File: config.mk
export PLATFORM = ihp-sg13g2
export DESIGN_NAME = seg7_scan_driver_flat
export DESIGN_NICKNAME = d
export VERILOG_FILES = /design/src/rtl/seg7_pkg.sv /design/src/rtl/seg7_scan_driver_if.sv /design/src/rtl/seg7_decode.sv /design/src/rtl/seg7_scan_driver.sv /design/src/flat_wrapper.sv
export SDC_FILE = /design/constraint.sdc
export NUM_CORES = 1
export LEC_CHECK = 0
export ABC_CLOCK_PERIOD_IN_PS = 1700
export BUFFER_PORTS_ARGS = -buffer_cell sg13g2_buf_4
export CAP_MARGIN = 20
export CORE_UTILIZATION = 40
export DETAILED_ROUTE_END_ITERATION = 10
export MAX_ROUTING_LAYER = Metal4
export PLACE_DENSITY = 0.61
export REMOVE_ABC_BUFFERS = 1
export SLEW_MARGIN = 20
export SYNTH_ARGS = -nofsm -noshare
export SYNTH_HDL_FRONTEND = slang
export SYNTH_SLANG_ARGS = --single-unit
File: constraint.sdc
create_clock -name clk -period 1.7 [get_ports clk]
set_input_delay 0 -clock clk [delete_from_list [all_inputs] [get_ports clk]]
set_output_delay 0 -clock clk [all_outputs]
set_load 0.01 [all_outputs]
File: src/rtl/seg7_pkg.sv
// seg7_pkg: shared constants for the seven-segment scan driver.
// Segment bit order in every glyph: bit 0 = a, 1 = b, 2 = c, 3 = d,
// 4 = e, 5 = f, 6 = g. All glyphs are active-high; pin polarity is
// applied at the output registers of the top.
package seg7_pkg;

  localparam int SEG_BITS = 7;

  localparam logic [SEG_BITS-1:0] GLYPH_BLANK = 7'b0000000;

  // Index = 4-bit digit code. Element [15] is written first.
  localparam logic [15:0][SEG_BITS-1:0] GLYPHS = {
    7'b1110001,  // F
    7'b1111001,  // E
    7'b1011110,  // d
    7'b0111001,  // C
    7'b1111100,  // b
    7'b1110111,  // A
    7'b1101111,  // 9
    7'b1111111,  // 8
    7'b0000111,  // 7
    7'b1111101,  // 6
    7'b1101101,  // 5
    7'b1100110,  // 4
    7'b1001111,  // 3
    7'b1011011,  // 2
    7'b0000110,  // 1
    7'b0111111   // 0
  };

endpackage

File: src/rtl/seg7_scan_driver_if.sv
// seg7_scan_driver_if: bundles the data/control inputs and the display pin
// outputs of seg7_scan_driver.
//   en, value, dp_in, load, lz_blank : from the datapath (master) to driver
//   seg, dp, an, frame_done          : from the driver (slave) to the board
interface seg7_scan_driver_if
  import seg7_pkg::*;
#(
  parameter int NUM_DIGITS = 4
);
  logic                    en;
  logic [4*NUM_DIGITS-1:0] value;
  logic [NUM_DIGITS-1:0]   dp_in;
  logic                    load;
  logic                    lz_blank;
  logic [SEG_BITS-1:0]     seg;
  logic                    dp;
  logic [NUM_DIGITS-1:0]   an;
  logic                    frame_done;

  modport master (
    output en, value, dp_in, load, lz_blank,
    input  seg, dp, an, frame_done
  );

  modport slave (
    input  en, value, dp_in, load, lz_blank,
    output seg, dp, an, frame_done
  );
endinterface

File: src/rtl/seg7_decode.sv
// seg7_decode: combinational 4-bit digit code to active-high glyph.
//   code  in  4  digit code
//   glyph out 7  segments a..g (bit 0 = a)
// With HEX_MODE = 0 the codes 10..15 render blank.
module seg7_decode
  import seg7_pkg::*;
#(
  parameter int HEX_MODE = 1
) (
  input  logic [3:0]          code,
  output logic [SEG_BITS-1:0] glyph
);

  always_comb begin
    glyph = GLYPHS[code];
    if ((HEX_MODE == 0) && (code > 4'd9)) begin
      glyph = GLYPH_BLANK;
    end
  end

endmodule

File: src/rtl/seg7_scan_driver.sv
// seg7_scan_driver: time-multiplexed seven-segment scan driver.
//   clk, rst_n : clock, asynchronous active-low reset
//   bus.en        scan enable (low freezes scan, anodes off)
//   bus.value     packed digit codes, digit 0 in bits [3:0]
//   bus.dp_in     per-digit decimal points
//   bus.load      capture value/dp_in into the pending shadow
//   bus.lz_blank  suppress leading zeros
//   bus.seg/dp/an registered pin outputs (polarity applied)
//   bus.frame_done one-cycle pulse when the scan wraps to digit 0
module seg7_scan_driver
  import seg7_pkg::*;
#(
  parameter int NUM_DIGITS     = 4,
  parameter int REFRESH_DIV    = 50000,
  parameter int BLANK_CYC      = 500,
  parameter int HEX_MODE       = 1,
  parameter int SEG_ACTIVE_LOW = 0,
  parameter int AN_ACTIVE_LOW  = 1
) (
  input logic               clk,
  input logic               rst_n,
  seg7_scan_driver_if.slave bus
);

  localparam int CW = $clog2(REFRESH_DIV);
  localparam int IW = (NUM_DIGITS > 1) ? $clog2(NUM_DIGITS) : 1;
  localparam int VW = 4 * NUM_DIGITS;

  localparam logic [CW-1:0]         CNT_LAST = CW'(REFRESH_DIV - 1);
  localparam logic [IW-1:0]         IDX_LAST = IW'(NUM_DIGITS - 1);
  localparam logic [SEG_BITS-1:0]   SEG_OFF  = (SEG_ACTIVE_LOW != 0) ? '1 : '0;
  localparam logic                  DP_OFF   = (SEG_ACTIVE_LOW != 0);
  localparam logic [NUM_DIGITS-1:0] AN_OFF   = (AN_ACTIVE_LOW != 0) ? '1 : '0;

  logic [CW-1:0]         cnt_q, cnt_d;
  logic [IW-1:0]         idx_q, idx_d;
  logic [VW-1:0]         pend_val_q, pend_val_d;
  logic [NUM_DIGITS-1:0] pend_dp_q, pend_dp_d;
  logic                  pend_valid_q, pend_valid_d;
  logic [VW-1:0]         disp_val_q, disp_val_d;
  logic [NUM_DIGITS-1:0] disp_dp_q, disp_dp_d;
  logic [SEG_BITS-1:0]   seg_q, seg_d;
  logic                  dp_q, dp_d;
  logic [NUM_DIGITS-1:0] an_q, an_d;
  logic                  frame_done_q, frame_done_d;

  logic                  slot_end, wrap;
  logic [3:0]            codes [NUM_DIGITS];
  logic [3:0]            cur_code;
  logic [SEG_BITS-1:0]   cur_glyph, seg_act;
  logic                  dp_act, blank;
  logic [NUM_DIGITS-1:0] an_act;
  logic [NUM_DIGITS-1:0] lz_mask;
  logic                  lz_run;

  for (genvar gi = 0; gi < NUM_DIGITS; gi++) begin : g_codes
    assign codes[gi] = disp_val_q[4*gi +: 4];
  end

  // Leading-zero mask, scanned from the most significant digit down.
  // A digit blanks while every digit above it was blank and dp-free and
  // its own code is zero; digit 0 is never masked.
  always_comb begin
    lz_mask = '0;
    lz_run  = 1'b1;
    for (int i = NUM_DIGITS - 1; i >= 1; i--) begin
      if (lz_run && (codes[i] == 4'd0)) begin
        lz_mask[i] = 1'b1;
      end
      lz_run = lz_mask[i] && !disp_dp_q[i];
    end
  end

  assign cur_code = codes[idx_q];

  seg7_decode #(.HEX_MODE(HEX_MODE)) u_decode (
    .code  (cur_code),
    .glyph (cur_glyph)
  );

  // Scan sequencing and shadow-register update.
  always_comb begin
    cnt_d        = cnt_q;
    idx_d        = idx_q;
    pend_val_d   = pend_val_q;
    pend_dp_d    = pend_dp_q;
    pend_valid_d = pend_valid_q;
    disp_val_d   = disp_val_q;
    disp_dp_d    = disp_dp_q;

    slot_end = bus.en && (cnt_q == CNT_LAST);
    wrap     = slot_end && (idx_q == IDX_LAST);

    if (bus.en) begin
      cnt_d = slot_end ? '0 : cnt_q + 1'b1;
    end
    if (slot_end) begin
      idx_d = (idx_q == IDX_LAST) ? '0 : idx_q + 1'b1;
    end

    if (wrap) begin
      // A load coinciding with the wrap bypasses the shadow so the new
      // value is shown from this frame's digit-0 slot onward.
      if (bus.load) begin
        disp_val_d = bus.value;
        disp_dp_d  = bus.dp_in;
      end else if (pend_valid_q) begin
        disp_val_d = pend_val_q;
        disp_dp_d  = pend_dp_q;
      end
      pend_valid_d = 1'b0;
    end else if (bus.load) begin
      pend_val_d   = bus.value;
      pend_dp_d    = bus.dp_in;
      pend_valid_d = 1'b1;
    end
  end

  // Output stage: glyph, blanking, dead time and pin polarity.
  always_comb begin
    blank   = bus.lz_blank && lz_mask[idx_q];
    seg_act = blank ? GLYPH_BLANK : cur_glyph;
    dp_act  = blank ? 1'b0 : disp_dp_q[idx_q];
    an_act  = '0;
    if (bus.en && (int'(cnt_q) >= BLANK_CYC)) begin
      an_act = NUM_DIGITS'(1) << idx_q;
    end
    seg_d        = (SEG_ACTIVE_LOW != 0) ? ~seg_act : seg_act;
    dp_d         = (SEG_ACTIVE_LOW != 0) ? ~dp_act : dp_act;
    an_d         = (AN_ACTIVE_LOW != 0) ? ~an_act : an_act;
    frame_done_d = wrap;
  end

  always_ff @(posedge clk or negedge rst_n) begin
    if (!rst_n) begin
      cnt_q        <= '0;
      idx_q        <= '0;
      pend_val_q   <= '0;
      pend_dp_q    <= '0;
      pend_valid_q <= 1'b0;
      disp_val_q   <= '0;
      disp_dp_q    <= '0;
      seg_q        <= SEG_OFF;
      dp_q         <= DP_OFF;
      an_q         <= AN_OFF;
      frame_done_q <= 1'b0;
    end else begin
      cnt_q        <= cnt_d;
      idx_q        <= idx_d;
      pend_val_q   <= pend_val_d;
      pend_dp_q    <= pend_dp_d;
      pend_valid_q <= pend_valid_d;
      disp_val_q   <= disp_val_d;
      disp_dp_q    <= disp_dp_d;
      seg_q        <= seg_d;
      dp_q         <= dp_d;
      an_q         <= an_d;
      frame_done_q <= frame_done_d;
    end
  end

  assign bus.seg        = seg_q;
  assign bus.dp         = dp_q;
  assign bus.an         = an_q;
  assign bus.frame_done = frame_done_q;

endmodule

File: src/flat_wrapper.sv
// flat-port wrapper written by rule: the top's interface ports become plain ports
module seg7_scan_driver_flat import seg7_pkg::*;
#(
  parameter int NUM_DIGITS     = 4,
  parameter int REFRESH_DIV    = 50000,
  parameter int BLANK_CYC      = 500,
  parameter int HEX_MODE       = 1,
  parameter int SEG_ACTIVE_LOW = 0,
  parameter int AN_ACTIVE_LOW  = 1
)
  (clk, rst_n, bus_en, bus_value, bus_dp_in, bus_load, bus_lz_blank, bus_seg, bus_dp, bus_an, bus_frame_done);
  seg7_scan_driver_if #(.NUM_DIGITS(NUM_DIGITS)) bus_i ();
  input logic clk;
  input logic rst_n;
  input wire logic [$bits(bus_i.en)-1:0] bus_en;
  input wire logic [$bits(bus_i.value)-1:0] bus_value;
  input wire logic [$bits(bus_i.dp_in)-1:0] bus_dp_in;
  input wire logic [$bits(bus_i.load)-1:0] bus_load;
  input wire logic [$bits(bus_i.lz_blank)-1:0] bus_lz_blank;
  output wire logic [$bits(bus_i.seg)-1:0] bus_seg;
  output wire logic [$bits(bus_i.dp)-1:0] bus_dp;
  output wire logic [$bits(bus_i.an)-1:0] bus_an;
  output wire logic [$bits(bus_i.frame_done)-1:0] bus_frame_done;
  assign bus_i.en = bus_en;
  assign bus_i.value = bus_value;
  assign bus_i.dp_in = bus_dp_in;
  assign bus_i.load = bus_load;
  assign bus_i.lz_blank = bus_lz_blank;
  assign bus_seg = bus_i.seg;
  assign bus_dp = bus_i.dp;
  assign bus_an = bus_i.an;
  assign bus_frame_done = bus_i.frame_done;
  seg7_scan_driver #(.NUM_DIGITS(NUM_DIGITS), .REFRESH_DIV(REFRESH_DIV), .BLANK_CYC(BLANK_CYC), .HEX_MODE(HEX_MODE), .SEG_ACTIVE_LOW(SEG_ACTIVE_LOW), .AN_ACTIVE_LOW(AN_ACTIVE_LOW)) u_core (.clk(clk), .rst_n(rst_n), .bus(bus_i));
endmodule
==> results of run 1 <==
-- metrics by stage --
| step | hold slack [ns] | power, W | instances | TNS [ns] |
|---|---|---|---|---|
| final | 0.220 | 0.00397 | 469 | 0 |
| after CTS | 0.210 | 0.00400 | 467 | 0 |
| after global placement | 0.174 | 0.00276 | 418 | 0 |
| after global routing | 0.191 | 0.00412 | 469 | -0.0125 |
| after floorplan | 0.0732 | 0.00264 | 344 | 0 |
| after detailed placement | 0.176 | 0.00277 | 418 | 0 |
-- cells by family after synthesis --
family / count (synthesis) / synth area share, %
AO/OA/AOI/OAI: 35 / 6.11
multiplexers: 25 / 8.24
flip-flops: 72 / 52.5
buffers and inverters: 26 / 3.46
AND/OR/NAND/NOR: 187 / 26.0
XOR/XNOR: 17 / 3.68
-- repair_timing --
action | in CTS | in global routing
setup buffers | 0 | 2
hold buffers | 24 | 0
hold endpoints to repair | 55 | 0
endpoints found under the setup margin | 0 | 10
-- layout make-up --
type | instances | area (um2) | area share, %
clock buffers | 17 | 392 | 4.77
multi-input cells | 264 | 2950 | 35.9
inverters | 8 | 43.5 | 0.530
repair buffers | 100 | 1260 | 15.3
flip-flops and latches | 72 | 3530 | 42.9
clock inverters | 8 | 43.5 | 0.530
-- power groups by stage --
stage	combinational (W)	sequential, W	clock [W]
after floorplan	0.000129	0.00251	0
after global placement	0.000231	0.00253	0
after detailed placement	0.000235	0.00253	0
after CTS	0.000272	0.00251	0.00122
after global routing	0.000299	0.00252	0.00130
final	0.000269	0.00251	0.00120
-- routing by layer --
metal   part of all wire (%)  wire [um]  GRT usage, %
Metal2                    54       6310          15.7
Metal3                    45       5230          10.1
Metal4                  0.78         91             0
Metal5                     0          0             -
-- flip-flops by register name, summed over array words and instances, names as in the netlist --
register               count
u_core.disp_dp_q           4
u_core.disp_val_q         16
u_core.bus.frame_done      1
u_core.bus.seg             7
u_core.pend_valid_q        1
u_core.pend_val_q         16
u_core.bus.an              4
u_core.bus.dp              1
u_core.cnt_q              16
u_core.idx_q               2
u_core.pend_dp_q           4
-- placed cells by master (no fill, tap or decap), drive strengths merged --
cell type	synthesis	final
and2	4	4
buf	18	93
o21ai	9	9
or3	5	5
nor3	46	46
nor2b	5	5
dfrbpq	72	72
dlygate4sd3	0	24
nand4	6	6
and4	2	2
nand3	6	6
or2	5	5
a22oi	1	1
nand2b	7	7
mux4	5	5
xor2	4	4
a21o	17	17
mux2	20	20
nand2	17	17
inv	8	16
nor2	71	71
nor4	6	6
nand3b	3	3
a221oi	2	2
or4	4	4
xnor2	13	13
a21oi	6	6
-- final timing paths --
check / start / slack (ns) / cells past startpoint / to
min reg2reg: u_core.cnt_q[12]$_DFFE_PN0P_ / 0.29 / 1 / u_core.cnt_q[12]$_DFFE_PN0P_
max: u_core.cnt_q[0]$_DFFE_PN0P_ / 0.20 / 6 / u_core.pend_val_q[6]$_DFFE_PN0P_
min in group asynchronous: rst_n / 0.25 / 2 / u_core.cnt_q[8]$_DFFE_PN0P_
max in group asynchronous: rst_n / 0.89 / 4 / u_core.idx_q[1]$_DFFE_PN0P_
max reg2reg: u_core.cnt_q[0]$_DFFE_PN0P_ / 0.20 / 6 / u_core.pend_val_q[6]$_DFFE_PN0P_
min: bus_en / 0.22 / 3 / u_core.cnt_q[0]$_DFFE_PN0P_
-- worst register-to-register path, stage by stage (launching register included) --
cell      delay, ns
dfrbpq_1       0.22
nand4_1        0.19
nor2_2         0.21
nand4_1        0.20
nand2_2        0.18
buf_2          0.19
mux2_1         0.19
==> metrics.yaml, run 1 <==
switchingPower_w: 0.000662
path_delay_family: "simple AND/OR/NAND/NOR gates"
cpPeakStageDelay_ns: 0.22
num-fill-cells: 872
critPathSlowestCell: "dfrbpq_1"
clk_pin_slew_ns: 0.03
post-route-util_pct: 51.0
period_share_pct: 88.4
wirelength_um: 11600
leakage_nw: 552
switching_share_pct: 16.7
fin_nets: 488
path_cells: "nand4_1 > nor2_2 > nand4_1 > nand2_2 > buf_2 > mux2_1"
vias: 2855
place.gp.congestion: 0.570
dr.first_iter.drc_count: 133
violations: "max-fanout violations"
routed_via_density: 6.09
track_usage_pct: 8.72
synth_cell_types: 36
dpl.hpwl_um: 8650
syn_area_per_cell_um2: 18.5
cts_buffers: 17
setup_slack_ns: 0.197
yosys-top-cells-count: "dfrbpq_1 (72), nor2_1 (70), nor3_1 (35)"
max_cap_violations: 0
setup_violations: 0
fp.dieH_um: 165
grt_max_degree: 17
start_util_pct: 41.7
die_w_um: 165
n_antenna_cell: 0
drive_above_1_share_pct: 19.2
grt_pass1_wl_um: 19200
fin_crit_ns: 1.50
skew_ns: 0.0104
place_area_um2: 7370
h-tree-depth: 4
dpl_worst_slack_ns: 0.163
placementRows: 33
seq_area_frac_synth_pct: 52.5
core_um2: 16100
cp_num_buf_inv: 1
syn_area_um2: 6710
setup.worst_path.start_class: "flop"
hp-class: "in2reg"
clk_latency_ns: 0.34
combPwrFrac_pct: 6.8
fin_area_um2: 8220
ys.warnings.count: 1
grt_pass1_vias: 3104
path_max_fanout: 8
ios: 38
p_int_w: 0.00331
clockRootBuffer: "buf_4"
dr.pass1.iters: 4
drv_slew: 0
clock_sinks: 72
synth_seq_cells: 72
synthCells: 362
synth_most_common_cell: "dfrbpq_1"
worst_slew_pin_slew_ns: 0.466
crit_arrival_ns: 1.72
drt_drc_violations_left: 0
grt-ovfl-total: 0
cts_resized: 0
crit_path_end_kind: "flop"
taps: 0
relSlewSlack_pct: 81.4
syn_to_final_growth_pct: 22.5
clockBufferDepth: 2
synth_top_area_share_pct: 52.5
crit_top_cell: "nand4_1"
finalHoldViolCount: 0
synth_area_leader_cell: "dfrbpq_1"
wl_per_cell_um: 24.8
required_ns: 1.92
criticalPathCategory: "reg2reg"
cts_tree: "built"
fanout_violations: 1
synth_flop_cell: "dfrbpq_1"
grt_antenna_before_repair: 0
synth_area_leaders: "dfrbpq_1 (53%), nor2_1 (7.6%), mux2_1 (5.4%)"
fp.dieArea_um2: 27100
status: "finished, violations left"
seqPwrFrac_pct: 63.1
ir_drop_v: 0.00901
power.density_nw_per_um2: 483
max_freq_ghz: 0.665
portBuffers: 37
clkPwrFrac_pct: 30.1
ant_nets: 0
Power figures use the tool's default switching activity.
==> inputs of run 2 (changes only) <==
--- a/config.mk
+++ b/config.mk
@@ -5,7 +5,7 @@
 export SDC_FILE = /design/constraint.sdc
 export NUM_CORES = 1
 export LEC_CHECK = 0
-export ABC_CLOCK_PERIOD_IN_PS = 1700
+export ABC_CLOCK_PERIOD_IN_PS = 1400
 export BUFFER_PORTS_ARGS = -buffer_cell sg13g2_buf_4
 export CAP_MARGIN = 20
 export CORE_UTILIZATION = 40
==> constraint.sdc (replaced) <==
create_clock -name clk -period 1.4 [get_ports clk]
set_input_delay 0 -clock clk [delete_from_list [all_inputs] [get_ports clk]]
set_output_delay 0 -clock clk [all_outputs]
set_load 0.01 [all_outputs]
==> metrics.yaml, run 2 (synthesized netlist as in run 1, its figures left out) <==
routed_via_density: 6.04  # -0.75%
wl_per_cell_um: 24.3  # -1.9%
ir_drop_v: 0.00846  # -6.2%
place.gp.congestion: 0.570  # about the same
fp.dieArea_um2: 27100  # unchanged
worst_slew_pin_slew_ns: 0.361  # -0.105 ns
top_usage_layer: "Metal2"
grt_pass1_vias: 3114  # +0.32%
core_um2: 16100  # unchanged
wirelength_um: 11700  # +0.24%
setup_violations: 0  # unchanged
use_metal4_pct: 0.118  # +0.12 points
clkPwrFrac_pct: 29.9  # -0.2 points
n_antenna_cell: 0  # unchanged
switching_share_pct: 16.4  # -0.25 points
power.density_nw_per_um2: 580  # +20%
period_share_pct: 94.3  # +5.9 points
whs_ns: 0.126  # -0.0941 ns
die_w_um: 165  # unchanged
setup_slack_ns: 0.0801  # -0.117 ns
crit_arrival_ns: 1.54  # -0.18 ns
max_freq_ghz: 0.758  # +14%
final_cell_mix: "dfrbpq_1 (72), nor2_1 (70), buf_4 (39), buf_1 (39), nor3_1 (35)"
grt_max_degree: 17  # unchanged
layout_commonest_cell: "dfrbpq_1"
start_util_pct: 41.7  # unchanged
violations: "max-fanout violations"
largestRegisters: "u_core.cnt_q (16), u_core.disp_val_q (16), u_core.pend_val_q (16)"
ios: 38  # unchanged
vias: 2894  # +1.4%
required_ns: 1.62  # -0.30 ns
path_max_fanout: 8  # unchanged
critPathSlowestCell: "or4_1"
switchingPower_w: 0.000790  # +19%
combPwrFrac_pct: 6.8  # about the same
rsz0062_at_grt: "no"
clock_sinks: 72  # unchanged
clockBufferDepth: 2  # unchanged
relSlewSlack_pct: 85.6  # +4.2 points
grt_antenna_before_repair: 0  # unchanged
drive_above_1_share_pct: 19.4  # +0.23 points
path_delay_family: "simple AND/OR/NAND/NOR gates"
dpl.hpwl_um: 8750  # +1.1%
cts_tree: "built"
cts_buffers: 17  # unchanged
p_int_w: 0.00403  # +22%
dr.pass1.iters: 4  # unchanged
p_total_w: 0.00482  # +21%
grt_pass1_wl_um: 19100  # -0.90%
syn_to_final_growth_pct: 23.7
cpPeakStageDelay_ns: 0.26  # +0.04 ns
placementRows: 33  # unchanged
num-fill-cells: 882  # +1.1%
cp_num_buf_inv: 1  # unchanged
finalHoldViolCount: 0  # unchanged
taps: 0  # unchanged
fanout_violations: 1  # unchanged
drt_drc_violations_left: 0  # unchanged
status: "finished, violations left"
dr.first_iter.drc_count: 154  # +16%
fin_crit_ns: 1.32  # -0.183 ns
fin_nets: 498  # +2.0%
path_cells: "or4_1 > or2_2 > nor4_2 > buf_2 > a21o_1 > nor3_1"
clockRootBuffer: "buf_4"
leakage_nw: 548  # -0.73%
clk_latency_ns: 0.34  # about the same
h-tree-depth: 4  # unchanged
ant_nets: 0  # unchanged
clk_pin_slew_ns: 0.03  # about the same
setup.worst_path.start_class: "flop"
dpl_worst_slack_ns: 0.0347  # -0.129 ns
seqPwrFrac_pct: 63.3  # +0.2 points
fp.dieH_um: 165  # unchanged
grt-ovfl-total: 0  # unchanged
crit_path_end_kind: "flop"
skew_ns: 0.00515  # -0.00530 ns
gr-usage-metal3_pct: 9.91  # -0.17 points
track_usage_pct: 8.61  # -0.11 points
criticalPathCategory: "reg2reg"
hp-class: "in2reg"
max_cap_violations: 0  # unchanged
portBuffers: 37  # unchanged
drv_slew: 0  # unchanged
use_metal2_pct: 15.4  # -0.25 points
run 2: through the flow:
step	cell area (um2)	util, %	std cells	setup TNS (ns)
floorplan	6520	-	344	-0.968
global placement	7480	46.4	429	0
detailed placement	7480	46.4	429	0
CTS	8290	51.5	477	0
global route	8300	51.6	479	0
finish	8300	51.6	479	0
run 2: worst paths after layout:
check | start | to | slack (ns) | cells after the start
hold reg to reg | u_core.cnt_q[12]$_DFFE_PN0P_ | u_core.cnt_q[12]$_DFFE_PN0P_ | 0.30 | 1
setup reg to reg | u_core.cnt_q[13]$_DFFE_PN0P_ | u_core.disp_val_q[7]$_DFFE_PN0P_ | 0.08 | 6
max in group asynchronous | rst_n | u_core.cnt_q[5]$_DFFE_PN0P_ | 0.64 | 4
hold / removal | bus_load | u_core.disp_val_q[12]$_DFFE_PN0P_ | 0.13 | 5
setup / recovery | u_core.cnt_q[13]$_DFFE_PN0P_ | u_core.disp_val_q[7]$_DFFE_PN0P_ | 0.08 | 6
min in group asynchronous | rst_n | u_core.pend_dp_q[3]$_DFFE_PN0P_ | 0.24 | 2
run 2: routing by layer:
| metal | vias to the layer above | wire length [um] |
|---|---|---|
| Metal1 | 1550 | - |
| Metal5 | - | 0 |
| Metal2 | 1314 | 6280 |
| Metal4 | 0 | 147 |
| Metal3 | 30 | 5230 |
run 2: worst min-delay path: cells and delay by family:
family / cells / cell delay (ns)
buffers and inverters: 2 / 0.20
AND/OR/NAND/NOR: 2 / 0.11
AO/OA/AOI/OAI: 1 / 0.11
run 2: layout make-up:
| cell class | count | area (um2) | area share [%] |
|---|---|---|---|
| Multi-Input combinational cell | 264 | 2950 | 35.6 |
| Inverter | 8 | 43.5 | 0.524 |
| Sequential cell | 72 | 3530 | 42.5 |
| Clock inverter | 8 | 43.5 | 0.524 |
| Timing Repair Buffer | 110 | 1340 | 16.2 |
| Clock buffer | 17 | 392 | 4.72 |
run 2: power groups by stage:
stage | Clock, W | Sequential, W | Combinational (W)
5_1_grt | 0.00156 | 0.00307 | 0.000361
3_3_place_gp | 0 | 0.00307 | 0.000284
4_1_cts | 0.00147 | 0.00305 | 0.000330
2_1_floorplan | 0 | 0.00305 | 0.000157
6_report | 0.00144 | 0.00305 | 0.000326
3_5_place_dp | 0 | 0.00308 | 0.000287
run 2: what timing repair did:
| action | CTS | global route |
|---|---|---|
| setup endpoints to repair | 0 | 14 |
| setup buffers | 0 | 2 |
| hold buffers | 23 | 0 |
| endpoints found under the hold margin | 52 | 0 |
| resized for setup | 0 | 1 |
